`config.mk`:
```
export PLATFORM = asap7
export DESIGN_NAME = cache_set_assoc
export DESIGN_NICKNAME = d
export VERILOG_FILES = /design/src/rtl/cache_set_assoc.sv
export SDC_FILE = /design/constraint.sdc
export NUM_CORES = 1
export LEC_CHECK = 0
export ABC_AREA = 0
export ABC_CLOCK_PERIOD_IN_PS = 940
export BUFFER_PORTS_ARGS = -buffer_cell BUFx2_ASAP7_75t_R
export CORE_MARGIN = 1.5
export CORE_UTILIZATION = 45
export CORNER = BC
export CTS_CLUSTER_SIZE = 20
export DETAILED_ROUTE_END_ITERATION = 16
export PLACE_DENSITY = 0.61
export SYNTH_ARGS = -nofsm -noshare
export SYNTH_HDL_FRONTEND = slang
export SYNTH_SLANG_ARGS = --single-unit
```
`constraint.sdc`:
```
# times in ps, capacitances in fF
create_clock -name clk -period 940 [get_ports clk]
set_input_delay 94 -clock clk [delete_from_list [all_inputs] [get_ports clk]]
set_output_delay 94 -clock clk [all_outputs]
set_load 1 [all_outputs]
```
`src/rtl/cache_set_assoc.sv`:
```
// cache_set_assoc: N-way set-associative write-back cache with per-set true-LRU, dirty-line eviction port and a flush walk
// Ports: clk/reset (sync, active-high); req_valid/req_ready/req_op/req_addr/req_data request handshake
//        (op 00 FLUSH, 01 READ, 10 WRITE, 11 INVALIDATE; addr = {tag, index});
//        resp_valid/resp_hit/resp_data one-cycle response; evict_valid/evict_addr/evict_data dirty victim write-back.
module cache_set_assoc #(
    parameter int TAG_WIDTH   = 4,
    parameter int INDEX_WIDTH = 2,
    parameter int DATA_WIDTH  = 8,
    parameter int WAYS        = 4
) (
    input  logic                             clk,
    input  logic                             reset,
    input  logic                             req_valid,
    output logic                             req_ready,
    input  logic [1:0]                       req_op,
    input  logic [TAG_WIDTH+INDEX_WIDTH-1:0] req_addr,
    input  logic [DATA_WIDTH-1:0]            req_data,
    output logic                             resp_valid,
    output logic                             resp_hit,
    output logic [DATA_WIDTH-1:0]            resp_data,
    output logic                             evict_valid,
    output logic [TAG_WIDTH+INDEX_WIDTH-1:0] evict_addr,
    output logic [DATA_WIDTH-1:0]            evict_data
);
    localparam int SETS  = 2 ** INDEX_WIDTH;
    localparam int AGE_W = $clog2(WAYS);
    localparam int EW    = INDEX_WIDTH + AGE_W;
    localparam logic [1:0] OP_FLUSH = 2'b00, OP_READ = 2'b01, OP_WRITE = 2'b10, OP_INV = 2'b11;

    typedef enum logic {IDLE, FLUSH} state_t;
    state_t state, state_next;

    logic                  valid    [SETS][WAYS];
    logic                  dirty    [SETS][WAYS];
    logic [TAG_WIDTH-1:0]  tag_mem  [SETS][WAYS];
    logic [DATA_WIDTH-1:0] data_mem [SETS][WAYS];
    logic [AGE_W-1:0]      age      [SETS][WAYS];

    // Flush walk pointer {set, way}; it wraps back to 0 after the last entry.
    logic [EW-1:0]          ptr;
    logic [INDEX_WIDTH-1:0] idx, fset;
    logic [TAG_WIDTH-1:0]   rtag;
    logic [WAYS-1:0]        hit_vec;
    logic                   hit, has_inv, accept, do_lru;
    logic [AGE_W-1:0]       hit_way, inv_way, lru_way, vict, tw, tw_age, fway;

    assign req_ready = !reset && state == IDLE;
    assign accept    = req_valid && req_ready;
    assign idx       = req_addr[INDEX_WIDTH-1:0];
    assign rtag      = req_addr[TAG_WIDTH+INDEX_WIDTH-1:INDEX_WIDTH];
    assign fset      = ptr[EW-1:AGE_W];
    assign fway      = ptr[AGE_W-1:0];

    // Descending scan so the lowest-numbered matching/invalid way wins.
    always_comb begin
        hit_vec = '0;
        hit_way = '0;
        inv_way = '0;
        lru_way = '0;
        has_inv = 1'b0;
        for (int w = WAYS - 1; w >= 0; w--) begin
            hit_vec[w] = valid[idx][w] && tag_mem[idx][w] == rtag;
            if (hit_vec[w]) hit_way = AGE_W'(w);
            if (!valid[idx][w]) begin
                inv_way = AGE_W'(w);
                has_inv = 1'b1;
            end
            if (age[idx][w] == AGE_W'(WAYS - 1)) lru_way = AGE_W'(w);
        end
    end

    assign hit    = |hit_vec;
    assign vict   = has_inv ? inv_way : lru_way;
    assign tw     = hit ? hit_way : vict;
    assign tw_age = age[idx][tw];
    assign do_lru = accept && ((req_op == OP_READ && hit) || req_op == OP_WRITE);

    always_comb begin
        state_next = (accept && req_op == OP_FLUSH) ? FLUSH : (state == FLUSH && &ptr) ? IDLE : state;
    end

    always_ff @(posedge clk) begin
        if (reset) begin
            state       <= IDLE;
            ptr         <= '0;
            resp_valid  <= 1'b0;
            resp_hit    <= 1'b0;
            resp_data   <= '0;
            evict_valid <= 1'b0;
            evict_addr  <= '0;
            evict_data  <= '0;
            for (int s = 0; s < SETS; s++)
                for (int w = 0; w < WAYS; w++) begin
                    valid[s][w] <= 1'b0;
                    dirty[s][w] <= 1'b0;
                    age[s][w]   <= AGE_W'(w);
                end
        end else begin
            state       <= state_next;
            resp_valid  <= 1'b0;
            resp_hit    <= 1'b0;
            resp_data   <= '0;
            evict_valid <= 1'b0;
            evict_addr  <= '0;
            evict_data  <= '0;
            if (state == FLUSH) begin
                ptr <= ptr + EW'(1);
                if (valid[fset][fway] && dirty[fset][fway]) begin
                    evict_valid <= 1'b1;
                    evict_addr  <= {tag_mem[fset][fway], fset};
                    evict_data  <= data_mem[fset][fway];
                end
                valid[fset][fway] <= 1'b0;
                dirty[fset][fway] <= 1'b0;
                age[fset][fway]   <= fway;
                resp_valid        <= &ptr;
            end else if (accept && req_op != OP_FLUSH) begin
                resp_valid <= 1'b1;
                resp_hit   <= hit;
                if (req_op == OP_READ && hit) resp_data <= data_mem[idx][hit_way];
                if (req_op == OP_WRITE) begin
                    if (!hit && valid[idx][vict] && dirty[idx][vict]) begin
                        evict_valid <= 1'b1;
                        evict_addr  <= {tag_mem[idx][vict], idx};
                        evict_data  <= data_mem[idx][vict];
                    end
                    valid[idx][tw] <= 1'b1;
                    dirty[idx][tw] <= 1'b1;
                end
                if (req_op == OP_INV && hit) begin
                    valid[idx][hit_way] <= 1'b0;
                    dirty[idx][hit_way] <= 1'b0;
                end
                // Ways younger than the touched way age by one; the touched way becomes MRU.
                if (do_lru)
                    for (int w = 0; w < WAYS; w++)
                        if (AGE_W'(w) == tw) age[idx][w] <= '0;
                        else if (age[idx][w] < tw_age) age[idx][w] <= age[idx][w] + AGE_W'(1);
            end
        end
    end

    // Tag and data arrays carry no reset; validity is tracked separately.
    always_ff @(posedge clk) begin
        if (accept && req_op == OP_WRITE) begin
            tag_mem[idx][tw]  <= rtag;
            data_mem[idx][tw] <= req_data;
        end
    end

    always_ff @(posedge clk) begin
        if (accept && req_op != OP_FLUSH) assert ($onehot0(hit_vec)) else $error("multiple ways matched tag");
    end
endmodule

```
# After elaboration in Yosys (flattened, before gate mapping)
# Memories as Yosys holds them, arrays and structs flattened. A register that Yosys moved wholly into a read port is not among the register bits.
# Cells that the tools add are included.
totals:
  ram_bits: 256
  reg_bits: 30
  latch_bits: 0
  mem_count: 5
  rom_bits: 0
  out_inout_bits: 26
mem_list:
  columns: ["memory", "words", "width", "rd", "rd_ports_with_merged_regs", "write_ports", "line_no", "text"]
  rows:
  - ["data_mem", 4, 32, 2, 1, 1, "36", "logic [DATA_WIDTH-1:0] data_mem [SETS][WAYS];"]
  - ["tag_mem", 4, 16, 2, 1, 1, "35", "logic [TAG_WIDTH-1:0] tag_mem [SETS][WAYS];"]
  - ["age", 4, 8, 1, 0, 4, "37", "logic [AGE_W-1:0] age [SETS][WAYS];"]
  - ["dirty", 4, 4, 2, 1, 4, "34", "logic dirty [SETS][WAYS];"]
  - ["valid", 4, 4, 2, 1, 4, "33", "logic valid [SETS][WAYS];"]
op_classes:
  multipliers: 0
  order_cmp: 11
  shift: 0
  n_bitwise: 19
  reduce_logical: 36
  n_eq_ne: 14
  mux: 188
  addsub: 5
  n_div: 0
ops:
  columns: ["operator", "n"]
  rows:
  - ["two-way mux 8 bit", 17]
  - ["two-way mux 1 bit", 97]
  - ["two-way mux 2 bit", 35]
  - ["two-way mux 4 bit", 16]
  - ["binary-select mux 8 bit (select 2 bit)", 3]
  - ["two-way mux 32 bit", 1]
  - ["two-way mux 6 bit", 5]
  - ["OR reduction 4 bit", 6]
  - ["logical AND 1 bit", 19]
  - ["binary-select mux 4 bit (select 2 bit)", 2]
  - ["demux 8 bit (select 2 bit)", 1]
  - ["equality test 4 bit", 4]
  - ["two-way mux 16 bit", 1]
  - ["OR reduction 8 bit", 2]
  - ["equality test 2 bit, second input constant", 6]
  - [">= comparator 3 bit, second input constant", 4]
  - ["inverter 2 -> 3 bit", 4]
  - ["bitwise OR 1 bit", 12]
  - ["< comparator 3 x 1 -> 1 bit, second input constant", 3]
  - ["adder 2 x 1 -> 2 bit, second input constant", 4]
  - ["binary-select mux 1 bit (select 2 bit)", 4]
  - ["demux 4 bit (select 2 bit)", 1]
  - ["< comparator 2 bit", 4]
  - ["demux 1 bit (select 2 bit)", 3]
  - ["13 further kinds", 19]

# Longest topological paths before layout
# Gate-level depths: netlist (run 1).
# An unclocked memory read counts as a cell.
logic_depth:
  ltp_word: 23
  ltp_mapped: 16
  ltp_nobuf: 12

# Worst setup path after synthesis (run 1)
# No wires, ideal clock.
synth_path:
  kind: "input port to flip-flop"
  startpoint: "input req_addr[0]"
  endpoint: "memory age[3][2] in the netlist's numbering"
  path_stages: 15
  n_path_buf: 3
  arrival_time_ps: 408.1
  t_required_ps: 925.0
  setup_time_ps: 15.0
  path_slack_ps: 516.9
  path_cell_list: "BUFx4f > INVx3 > BUFx3 > OA211x2 > AO21x1 > XOR2x2 > OR5x2 > NAND2x2 > OR3x1 > OA222x2 > AND3x1 > OA211x2 > BUFx6f > OR2x2 > OA21x2"
synth_rtl:
  columns: ["item", "line_no", "text"]
  rows:
  - ["from (decl)", "16", "input logic [TAG_WIDTH+INDEX_WIDTH-1:0] req_addr,"]
  - ["to (decl)", "37", null]

# Worst setup path in the final report (run 1)
layout_path:
  startpoint: "input req_addr[0]"
  endpoint: "memory data_mem[0][5] in the netlist's numbering"
layout_via:
  elab_chain_cells: 14
  word_cells_on_any_way: 41
layout_lines:
  columns: ["item", "line_no", "text"]
  rows:
  - ["memory (4 x 8 bit) / memory (4 x 16 bit) (equally long branches)", null, null]
  - ["equality test 2 bit / equality test 4 bit (equally long branches)", "68, 62", null]
  - ["two-way mux 2 bit / logical AND 1 bit (equally long branches)", "68, 62", null]
  - ["two-way mux 2 bit, on equally long branches (3 in series)", "68, 63", null]
  - ["two-way mux 2 bit, on equally long branches", "73, 63", null]
  - ["two-way mux 2 bit", "74", "assign tw = hit ? hit_way : vict;"]
  - ["inverter 2 -> 3 bit (implied by the code)", "147", "data_mem[idx][tw] <= req_data;"]
  - [">= comparator 3 bit (implied by the code) / < comparator 3 x 1 -> 1 bit (equally long branches)", "147", null]
  - ["logical AND 1 bit (implied by the code)", "147", null]
  - ["two-way mux 8 bit (implied by the code)", "147", null]
  - ["demux 8 bit (select 2 bit)", "147", null]
  - ["two-way mux 32 bit (implied by the code)", "147", null]
  - ["to (decl)", "36", null]
# Several ways; a longest one is shown, not always the timed one.

==> flow_metrics.py, run 1 <==
metrics = {
    "critical_path": {
        "worstPathArrival_ps": 693,
        "setup.worst_path.end_class": "flop",
        "critical_path_peak_fanout": 56,
        "reg2reg_slack_ps": 478,
        "crit_required_ps": 1002,
        "start_kind": "primary input",
        "critical_path_class": "primary input to flop",
    },
    "floorplan": {
        "io_pins": 45,
        "die_w_um": 26.5,
        "floorplan.initialDensity_pct": 45.7,
        "num_rows": 86,
        "die_y_um": 26.5,
        "core_area_sq_um": 544,
        "dieArea_sq_um": 702,
    },
    "timing": {
        "fin_tns_setup_ps": 0,
        "maxSlewViolCount": 0,
        "fin_crit_sh_pct": 67.1,
        "tightest_slew_ps": 279,
        "fmax_mhz": 1590,
        "clock_skew_ps": 6.71,
        "slew-limit-headroom_pct": 12.9,
        "min_period_ps": 631,
        "hold_viol_final": 0,
        "setup_viol": 0,
        "grt_setup_unrepaired": "false",
    },
    "yosys": {
        "postSynthAreaPerCell_sq_um": 0.118,
        "synth_comb_area_leader": "compound AO/OA/AOI/OAI gates",
        "yosys.cell_count.top_type": "NAND2x1",
        "netlist.area_leader.share_pct": 31.9,
        "synth_nets": 2124,
        "synth-xor-area-share_pct": 1.94,
        "yosys-top-cells-area": "DFFHQNx1 32%, NAND2x1 11%, OA211x2 10%",
        "postSynthCellCount": 2105,
        "yosys.area_share.simple_pct": 25.5,
        "synth_common_cells": "322 x NAND2x1, 272 x DFFHQNx1, 252 x AO21x1",
        "synth.distinct_cells": 44,
        "synthFlopType": "DFFHQNx1",
        "post-synth-top-area-cell": "DFFHQNx1",
        "yosysSeqAreaShare_pct": 31.9,
        "synth.yosys.warnings": 1,
        "synth-async-reset-ratio_pct": 0,
        "synth_seq_cells": 272,
        "synth-adder-area-share_pct": 0.211,
        "syn_area_sq_um": 249,
        "synth_compound_area_share_pct": 31.5,
    },
    "detailed_routing": {
        "drtPass1Iterations": 6,
        "wl_per_cell_um": 2.92,
        "dr.first_iter.drc_count": 436,
        "via_per_inst": 8.47,
        "vias": 18500,
        "drc": 0,
        "routed_wl_um": 6370,
        "ant_nets": 0,
    },
    "run": {
        "maxCapViolCount": 0,
    },
    "clocking": {
        "cts_buffer_depth": 3,
        "cts_tree": "done",
        "cts_buffers": 17,
        "cts_sinks": 272,
        "ctsHtreeMaxLevel": 1,
        "cts-root-buf": "BUFx8",
        "cts_resized": 0,
        "post-cts-setup-buffer-count": 0,
        "cts_hold_buf": 0,
        "clk_latency_ps": 68,
        "path_clk_slew_ps": 15,
    },
    "power": {
        "power_density_nw_per_um2": 4300,
        "pwr-share-clk_pct": 30.4,
        "pwr-share-seq_pct": 48.6,
        "vdd_drop_max_v": 0.00150,
        "p_leak_nw": 173,
        "switching_share_pct": 27.9,
        "combPwrFrac_pct": 20.9,
        "totalPowerFinal_mw": 1.08,
        "p_int_mw": 0.776,
        "p_sw_mw": 0.300,
    },
    "grt": {
        "grt_usage_pct": 10.4,
        "first_global_vias": 15700,
        "grt_max_degree": 118,
        "overflow": 0,
        "grt_pass1_wl_um": 9260,
    },
    "final_layout": {
        "layout-drive-gt1-share_pct": 31.6,
        "antennaDiodeCount": 0,
        "area_growth_pct": 0.633,
        "final_nets": 2025,
    },
    "outcome": {
        "outcome": "complete, no violations",
    },
    "place": {
        "io_buffer_count": 44,
        "routabilityCongestion": 0.611,
        "dp_hpwl_um": 4120,
    },
    "min_path": {
        "hold_class": "flop to flop",
    },
}
## final timing paths
| kind | from | end | cells past startpoint |
|---|---|---|---|
| worst max-delay path | req_addr[0] | data_mem[0][5] | 13 |
| worst min-delay path | dirty[0][3] | dirty[0][3] | 1 |
| worst max register to register | age[2][5] | data_mem[0][5] | 12 |
| worst min register to register | dirty[0][3] | dirty[0][3] | 1 |
## worst max-delay path, stage by stage
cell     delay [ps]
BUFx2            63
INVx3            80
OA211x2          65
AO21x1           24
AO222x2          35
AOI21x1          48
AOI21x1          22
OR4x1            40
AND4x2           25
NAND2x1          33
AND4x1           90
NOR2x1           19
AO21x1           19
## cells by family after synthesis
kind of cell,Yosys count
DFF,272
buffers and inverters,360
AOI/OAI and AO/OA,726
xor gates and xnor gates,30
and+or+nand+nor,713
adders and majority gates,4
## area by class of cell
class | count | area, sq um
Clock buffer | 25 | 5.73
Multi-Input combinational cell | 1473 | 147
Timing Repair Buffer | 56 | 4.40
Inverter | 186 | 8.21
Clock inverter | 1 | 0.146
Tap cell | 172 | 5.02
Sequential cell | 272 | 79.3
Fill cell | 2795 | 294
## state kept, by name (all words and copies together) (netlist names), named ones only
name / cells
valid: 3
data_mem: 128
resp_data: 8
tag_mem: 64
resp_hit: 1
resp_valid: 1
state: 1
evict_valid: 1
age: 32
dirty: 13
evict_addr: 6
evict_data: 8
ptr: 4
## power groups by stage
stage	Combinational, mW	Clock (mW)	Sequential [mW]
global route	0.233	0.342	0.525
finish	0.225	0.327	0.523
detailed placement	0.222	0	0.538
floorplan	0.204	0	0.535
CTS	0.223	0.330	0.524
global placement	0.221	0	0.538
## metrics by stage
| step | instance area, sq um | hold slack, ps | setup WS (ps) | util (%) | instances |
|---|---|---|---|---|---|
| after floorplan | 249 | 38.6 | 517 | - | 2105 |
| after global placement | 244 | 39.8 | 259 | 44.9 | 2159 |
| after detailed placement | 244 | 40.1 | 247 | 44.9 | 2159 |
| after CTS | 250 | 40.8 | 325 | 46.0 | 2185 |
| after global routing | 250 | 41.8 | 302 | 46.0 | 2185 |
| final | 250 | 41.1 | 309 | 46.0 | 2185 |
## per-layer routing
metal / global-route usage, % / vias to the layer above / wire length, um
M6: 0 / 0 / 0
M1: - / 6976 / -
M5: 1.52 / 0 / 117
M3: 20.0 / 1126 / 2920
M7: 0 / - / 0
M2: 26.3 / 10300 / 2650
M4: 2.80 / 95 / 686
## cell usage in the layout (no fill, tap or decap), types with 3 or more instances in the layout
cell | Yosys | routed
AOI21x1 | 8 | 8
AO21x2 | 3 | 3
BUFx2 | 152 | 48
AND4x1 | 9 | 9
AO222x2 | 3 | 3
OR2x2 | 21 | 21
INVx1 | 184 | 183
OR4x1 | 5 | 5
AO32x1 | 11 | 11
BUFx8 | 0 | 3
OA21x2 | 171 | 171
BUFx16f | 0 | 14
AO211x2 | 20 | 20
OR3x1 | 57 | 57
BUFx3 | 9 | 10
OAI22x1 | 5 | 5
DFFHQNx1 | 272 | 271
OAI21x1 | 10 | 10
MAJx2 | 4 | 4
AND3x1 | 68 | 68
AND2x2 | 71 | 71
OR5x1 | 3 | 3
AO22x1 | 8 | 8
AOI211x1 | 9 | 9
NOR2x1 | 147 | 147
XOR2x2 | 17 | 17
OA211x2 | 220 | 220
NAND2x1 | 322 | 322
BUFx4f | 4 | 3
XNOR2x2 | 12 | 12
AO21x1 | 252 | 252
Note: power is estimated with default switching activity, not from simulation.
==> inputs of run 2 (changes only) <==
- ABC_CLOCK_PERIOD_IN_PS: 940 -> 620
- clock period: 940 -> 620 ps (I/O delays scaled with it)
==> run 2 against run 1 <==
The flow now finishes with violations (slew limit); sequential power is 51% higher; highest routed layer unchanged; hold slack lost 19 ps; first-iteration DRC count is 0.92% higher; via count about the same; combinational power is 52% higher; clock power grew 55%; sequential cell count did not move; critical path depth rose by 1; sequential share of layout area decreased by 0.13 points; cell count rose by 0.32%; critical path type unchanged; clock skew is 1.4 ps higher; largest cell class unchanged; critical endpoint unchanged; non-clock buffer count increased by 8.
==> flow_metrics.py, run 2 (synthesized netlist as in run 1, its figures left out) <==
metrics = {
    "critical_path": {
        "crit_required_ps": 677,
        "setup.worst_path.end_class": "flop",
        "critical_path_class": "primary input to flop",
        "critical_path_peak_fanout": 54,
        "worstPathArrival_ps": 554,
        "r2r_start": "tag_mem[2][10]",
        "critPathLaunch": "req_addr[0]",
        "start_kind": "primary input",
    },
    "detailed_routing": {
        "drtPass1Iterations": 4,
        "via_per_inst": 8.44,
        "routed_wl_um": 6230,
        "vias": 18500,
        "drc": 0,
        "wl_m3_um": 2830,
        "dr.first_iter.drc_count": 440,
        "m4WireLength_um": 611,
        "wl_m2_um": 2640,
        "wl_per_cell_um": 2.84,
        "ant_nets": 0,
    },
    "final_layout": {
        "reg_top3": "data_mem: 128 flops, tag_mem: 64 flops, age: 32 flops",
        "area_growth_pct": 1.04,
        "antennaDiodeCount": 0,
        "largest_register_ffs": 128,
        "layoutNonFillerInstCount": 2192,
        "layout-drive-gt1-share_pct": 31.9,
        "largest-register": "data_mem",
        "mostFrequentLayoutCell": "NAND2x1",
        "final_cell_mix": "322 x NAND2x1, 271 x DFFHQNx1, 252 x AO21x1",
        "final_nets": 2033,
    },
    "outcome": {
        "outcome": "finished with violations",
        "violations": "slew limit",
    },
    "clocking": {
        "path_clk_slew_ps": 13,
        "post-cts-setup-buffer-count": 0,
        "cts_sinks": 272,
        "cts_tree": "done",
        "cts_hold_buf": 0,
        "cts_resized": 0,
        "clk_latency_ps": 70,
        "cts-root-buf": "BUFx8",
        "cts_buffers": 17,
        "ctsHtreeMaxLevel": 1,
        "cts_buffer_depth": 3,
    },
    "timing": {
        "timing.hold.ws_ps": 22.2,
        "clock_skew_ps": 8.12,
        "fmax_mhz": 2010,
        "grt_setup_unrepaired": "false",
        "fin_crit_sh_pct": 80.1,
        "min_period_ps": 497,
        "slew-limit-headroom_pct": -1.30,
        "maxSlewViolCount": 15,
        "setup_viol": 0,
        "hold_viol_final": 0,
        "fin_tns_setup_ps": 0,
        "tightest_slew_ps": 324,
    },
    "run": {
        "maxCapViolCount": 0,
    },
    "power": {
        "p_sw_mw": 0.451,
        "p_leak_nw": 174,
        "p_int_mw": 1.19,
        "combPwrFrac_pct": 20.8,
        "power_density_nw_per_um2": 6530,
        "vdd_drop_max_v": 0.00206,
        "pwr-share-seq_pct": 48.3,
        "pwr-share-clk_pct": 31.0,
        "switching_share_pct": 27.5,
    },
    "floorplan": {
        "die_w_um": 26.5,
        "io_pins": 45,
        "die_y_um": 26.5,
        "floorplan.initialDensity_pct": 45.7,
        "core_area_sq_um": 544,
        "num_rows": 86,
        "dieArea_sq_um": 702,
    },
    "min_path": {
        "hold_class": "primary input to flop",
        "min_from": "req_op[1]",
    },
    "place": {
        "io_buffer_count": 44,
        "dp.cells": 2167,
        "dp_hpwl_um": 4110,
        "routabilityCongestion": 0.611,
    },
    "grt": {
        "first_global_vias": 15900,
        "grt_pass1_wl_um": 9240,
        "grt_usage_pct": 10.3,
        "overflow": 0,
        "grt_max_degree": 83,
    },
}
[run 2: power groups by stage]
stage / clock (mW) / sequential, mW / combinational, mW
2_1_floorplan: 0 / 0.811 / 0.309
3_3_place_gp: 0 / 0.814 / 0.334
3_5_place_dp: 0 / 0.814 / 0.337
4_1_cts: 0.512 / 0.793 / 0.338
5_1_grt: 0.529 / 0.794 / 0.354
6_report: 0.508 / 0.792 / 0.341
[run 2: cell type report]
| type | instances | area, sq um |
|---|---|---|
| Multi-Input combinational cell | 1473 | 147 |
| Tap cell | 172 | 5.02 |
| Sequential cell | 272 | 79.3 |
| Inverter | 186 | 8.21 |
| Timing Repair Buffer | 64 | 5.22 |
| Clock inverter | 1 | 0.146 |
| Fill cell | 2834 | 293 |
| Clock buffer | 24 | 5.93 |
[run 2: metrics by stage]
stage          area [sq um]  power [mW]  setup slack, ps  util (%)
6_report                251        1.64              123      46.1
5_1_grt                 251        1.68              121      46.1
4_1_cts                 251        1.64              140      46.1
3_5_place_dp            245        1.15             64.2      45.0
3_3_place_gp            245        1.15             70.1      45.0
2_1_floorplan           249        1.12              229         -
[run 2: metal layers]
metal  up-vias  part of all wire (%)  GRT usage (%)
M1        6991                     -              -
M2       10300                    42           26.5
M3        1136                    45           19.9
M4          98                   9.8           2.11
M5           0                   2.3           1.76
M6           0                     0              0
M7           -                     0              0
[run 2: worst paths after layout]
path	end	slack, ps	cells past startpoint
max	data_mem[0][5]	123	14
min	state	22	3
max reg2reg	data_mem[0][5]	208	13
min reg2reg	dirty[0][3]	40	1
[run 2: critical path, stage by stage]
cell	delay, ps
BUFx2	41
INVx3	61
OA211x2	56
AO21x1	23
XOR2x2	21
OR5x1	56
NAND2x2	32
OR3x1	27
AND4x1	36
NAND2x1	27
AND4x1	20
BUFx3	24
NOR2x1	15
AO21x1	14
==> inputs of run 3 (changes only) <==
- ABC_CLOCK_PERIOD_IN_PS: 620 -> 430
- PLACE_DENSITY: 0.61 -> 0.63
- clock period: 620 -> 430 ps (I/O delays scaled with it)
==> run 3 against run 2 <==
The flow now finishes without violations; global-route usage shrank 0.19 points; cell area grew 1.8%; clock skew shrank 0.44 ps; hold slack lost 14 ps; setup slack lost 73 ps; combinational power grew 45%; total power grew 43%.
==> flow_metrics.py, run 3 (synthesized netlist as in run 1, its figures left out) <==
metrics = {
    "place": {
        "dp.cells": 2215,
        "routabilityCongestion": 0.605,
        "io_buffer_count": 44,
        "place_ws_ps": 15.2,
        "dp_hpwl_um": 4240,
    },
    "clocking": {
        "cts_sinks": 272,
        "ctsHtreeMaxLevel": 1,
        "cts_resized": 0,
        "clk_latency_ps": 69,
        "cts_tree": "done",
        "cts_buffers": 17,
        "cts-root-buf": "BUFx8",
        "cts_buffer_depth": 3,
        "path_clk_slew_ps": 16,
    },
    "detailed_routing": {
        "ant_nets": 0,
        "drc": 0,
        "routed_wl_um": 6150,
        "wl_per_cell_um": 2.74,
        "via_per_inst": 8.31,
        "drtPass1Iterations": 4,
        "vias": 18600,
        "dr.first_iter.drc_count": 520,
    },
    "min_path": {
        "hold_class": "primary input to flop",
        "min_from": "req_data[7]",
        "hold_depth": 2,
    },
    "final_layout": {
        "layoutNonFillerInstCount": 2243,
        "layout-drive-gt1-share_pct": 33.6,
        "largest_register_ffs": 128,
        "final_cell_mix": "322 x NAND2x1, 271 x DFFHQNx1, 252 x AO21x1",
        "fin_util_pct": 47.0,
        "largest-register": "data_mem",
        "antennaDiodeCount": 0,
        "mostFrequentLayoutCell": "NAND2x1",
        "reg_top3": "data_mem: 128 flops, tag_mem: 64 flops, age: 32 flops",
        "final_nets": 2083,
        "area_growth_pct": 2.86,
    },
    "critical_path": {
        "critical_path_peak_fanout": 74,
        "critical_path_class": "flop to flop",
        "setup.worst_path.end_class": "flop",
        "reg2reg_depth": 9,
        "reg2reg_slack_ps": 50,
        "crit_required_ps": 485,
        "worstPathArrival_ps": 436,
        "start_kind": "flop",
    },
    "grt": {
        "use_m4_pct": 2.63,
        "m3_usage_pct": 19.5,
        "first_global_vias": 15700,
        "grt_use_m2_pct": 25.8,
        "grt_max_degree": 75,
        "overflow": 0,
        "grt_usage_pct": 10.2,
        "grt_pass1_wl_um": 9080,
        "top_usage_layer": "M2",
    },
    "power": {
        "vdd_drop_max_v": 0.00315,
        "pwr-share-clk_pct": 30.0,
        "p_sw_mw": 0.651,
        "power_density_nw_per_um2": 9170,
        "pwr-share-seq_pct": 48.8,
        "switching_share_pct": 27.8,
        "p_int_mw": 1.69,
        "combPwrFrac_pct": 21.1,
        "p_leak_nw": 179,
    },
    "timing": {
        "fin_ws_ps": 49.7,
        "setup_viol": 0,
        "fin_crit_sh_pct": 88.4,
        "clock_skew_ps": 7.68,
        "fin_tns_setup_ps": 0,
        "grt_setup_unrepaired": "false",
        "fmax_mhz": 2630,
        "hold_viol_final": 0,
        "tightest_slew_ps": 222,
        "min_period_ps": 380,
        "slew-limit-headroom_pct": 30.8,
        "maxSlewViolCount": 0,
        "timing.hold.ws_ps": 8.52,
    },
    "outcome": {
        "outcome": "complete, no violations",
    },
    "floorplan": {
        "dieArea_sq_um": 702,
        "io_pins": 45,
        "floorplan.initialDensity_pct": 45.7,
        "core_area_sq_um": 544,
        "num_rows": 86,
        "die_w_um": 26.5,
        "die_y_um": 26.5,
    },
    "run": {
        "maxCapViolCount": 0,
    },
}
## run 3: routing by layer
metal / vias to the layer above / wire [um]
M1: 7091 / -
M2: 10300 / 2560
M3: 1107 / 2810
M4: 97 / 669
M5: 2 / 107
M6: 0 / 4
M7: - / 0
## run 3: path summary, 6_finish.rpt
path,end
max reg2reg,evict_data[6]
max,evict_data[6]
min,data_mem[0][23]
min reg2reg,dirty[1][3]
## run 3: repair_timing
item | CTS | global route
setup buffers | 0 | 0
hold buffers | 2 | 0
endpoints found under the hold margin | 1 | 0
## run 3: layout make-up
class | instances | area, sq um
Timing Repair Buffer | 114 | 10.0
Fill cell | 2744 | 289
Multi-Input combinational cell | 1473 | 147
Clock inverter | 2 | 0.219
Sequential cell | 272 | 79.3
Tap cell | 172 | 5.02
Clock buffer | 24 | 5.57
Inverter | 186 | 8.21
## run 3: through the flow
stage | power (mW) | instance area, sq um
after floorplan | 1.61 | 249
after global placement | 1.66 | 250
after detailed placement | 1.67 | 250
after CTS | 2.35 | 256
after global routing | 2.40 | 256
final | 2.34 | 256
## run 3: critical path, cell delays in order, from the launching register on
cell	delay [ps]
DFFHQNx3	56
BUFx6f	24
BUFx3	57
NAND2x1	16
OA211x2	21
OR3x1	12
AND3x1	20
OA21x2	35
OA21x2	21
OA21x2	17
## run 3: power groups by stage
stage,combinational (mW),clock [mW],sequential (mW)
finish,0.495,0.704,1.14
global route,0.514,0.735,1.15
CTS,0.492,0.710,1.15
detailed placement,0.489,0,1.18
global placement,0.486,0,1.18
floorplan,0.446,0,1.17
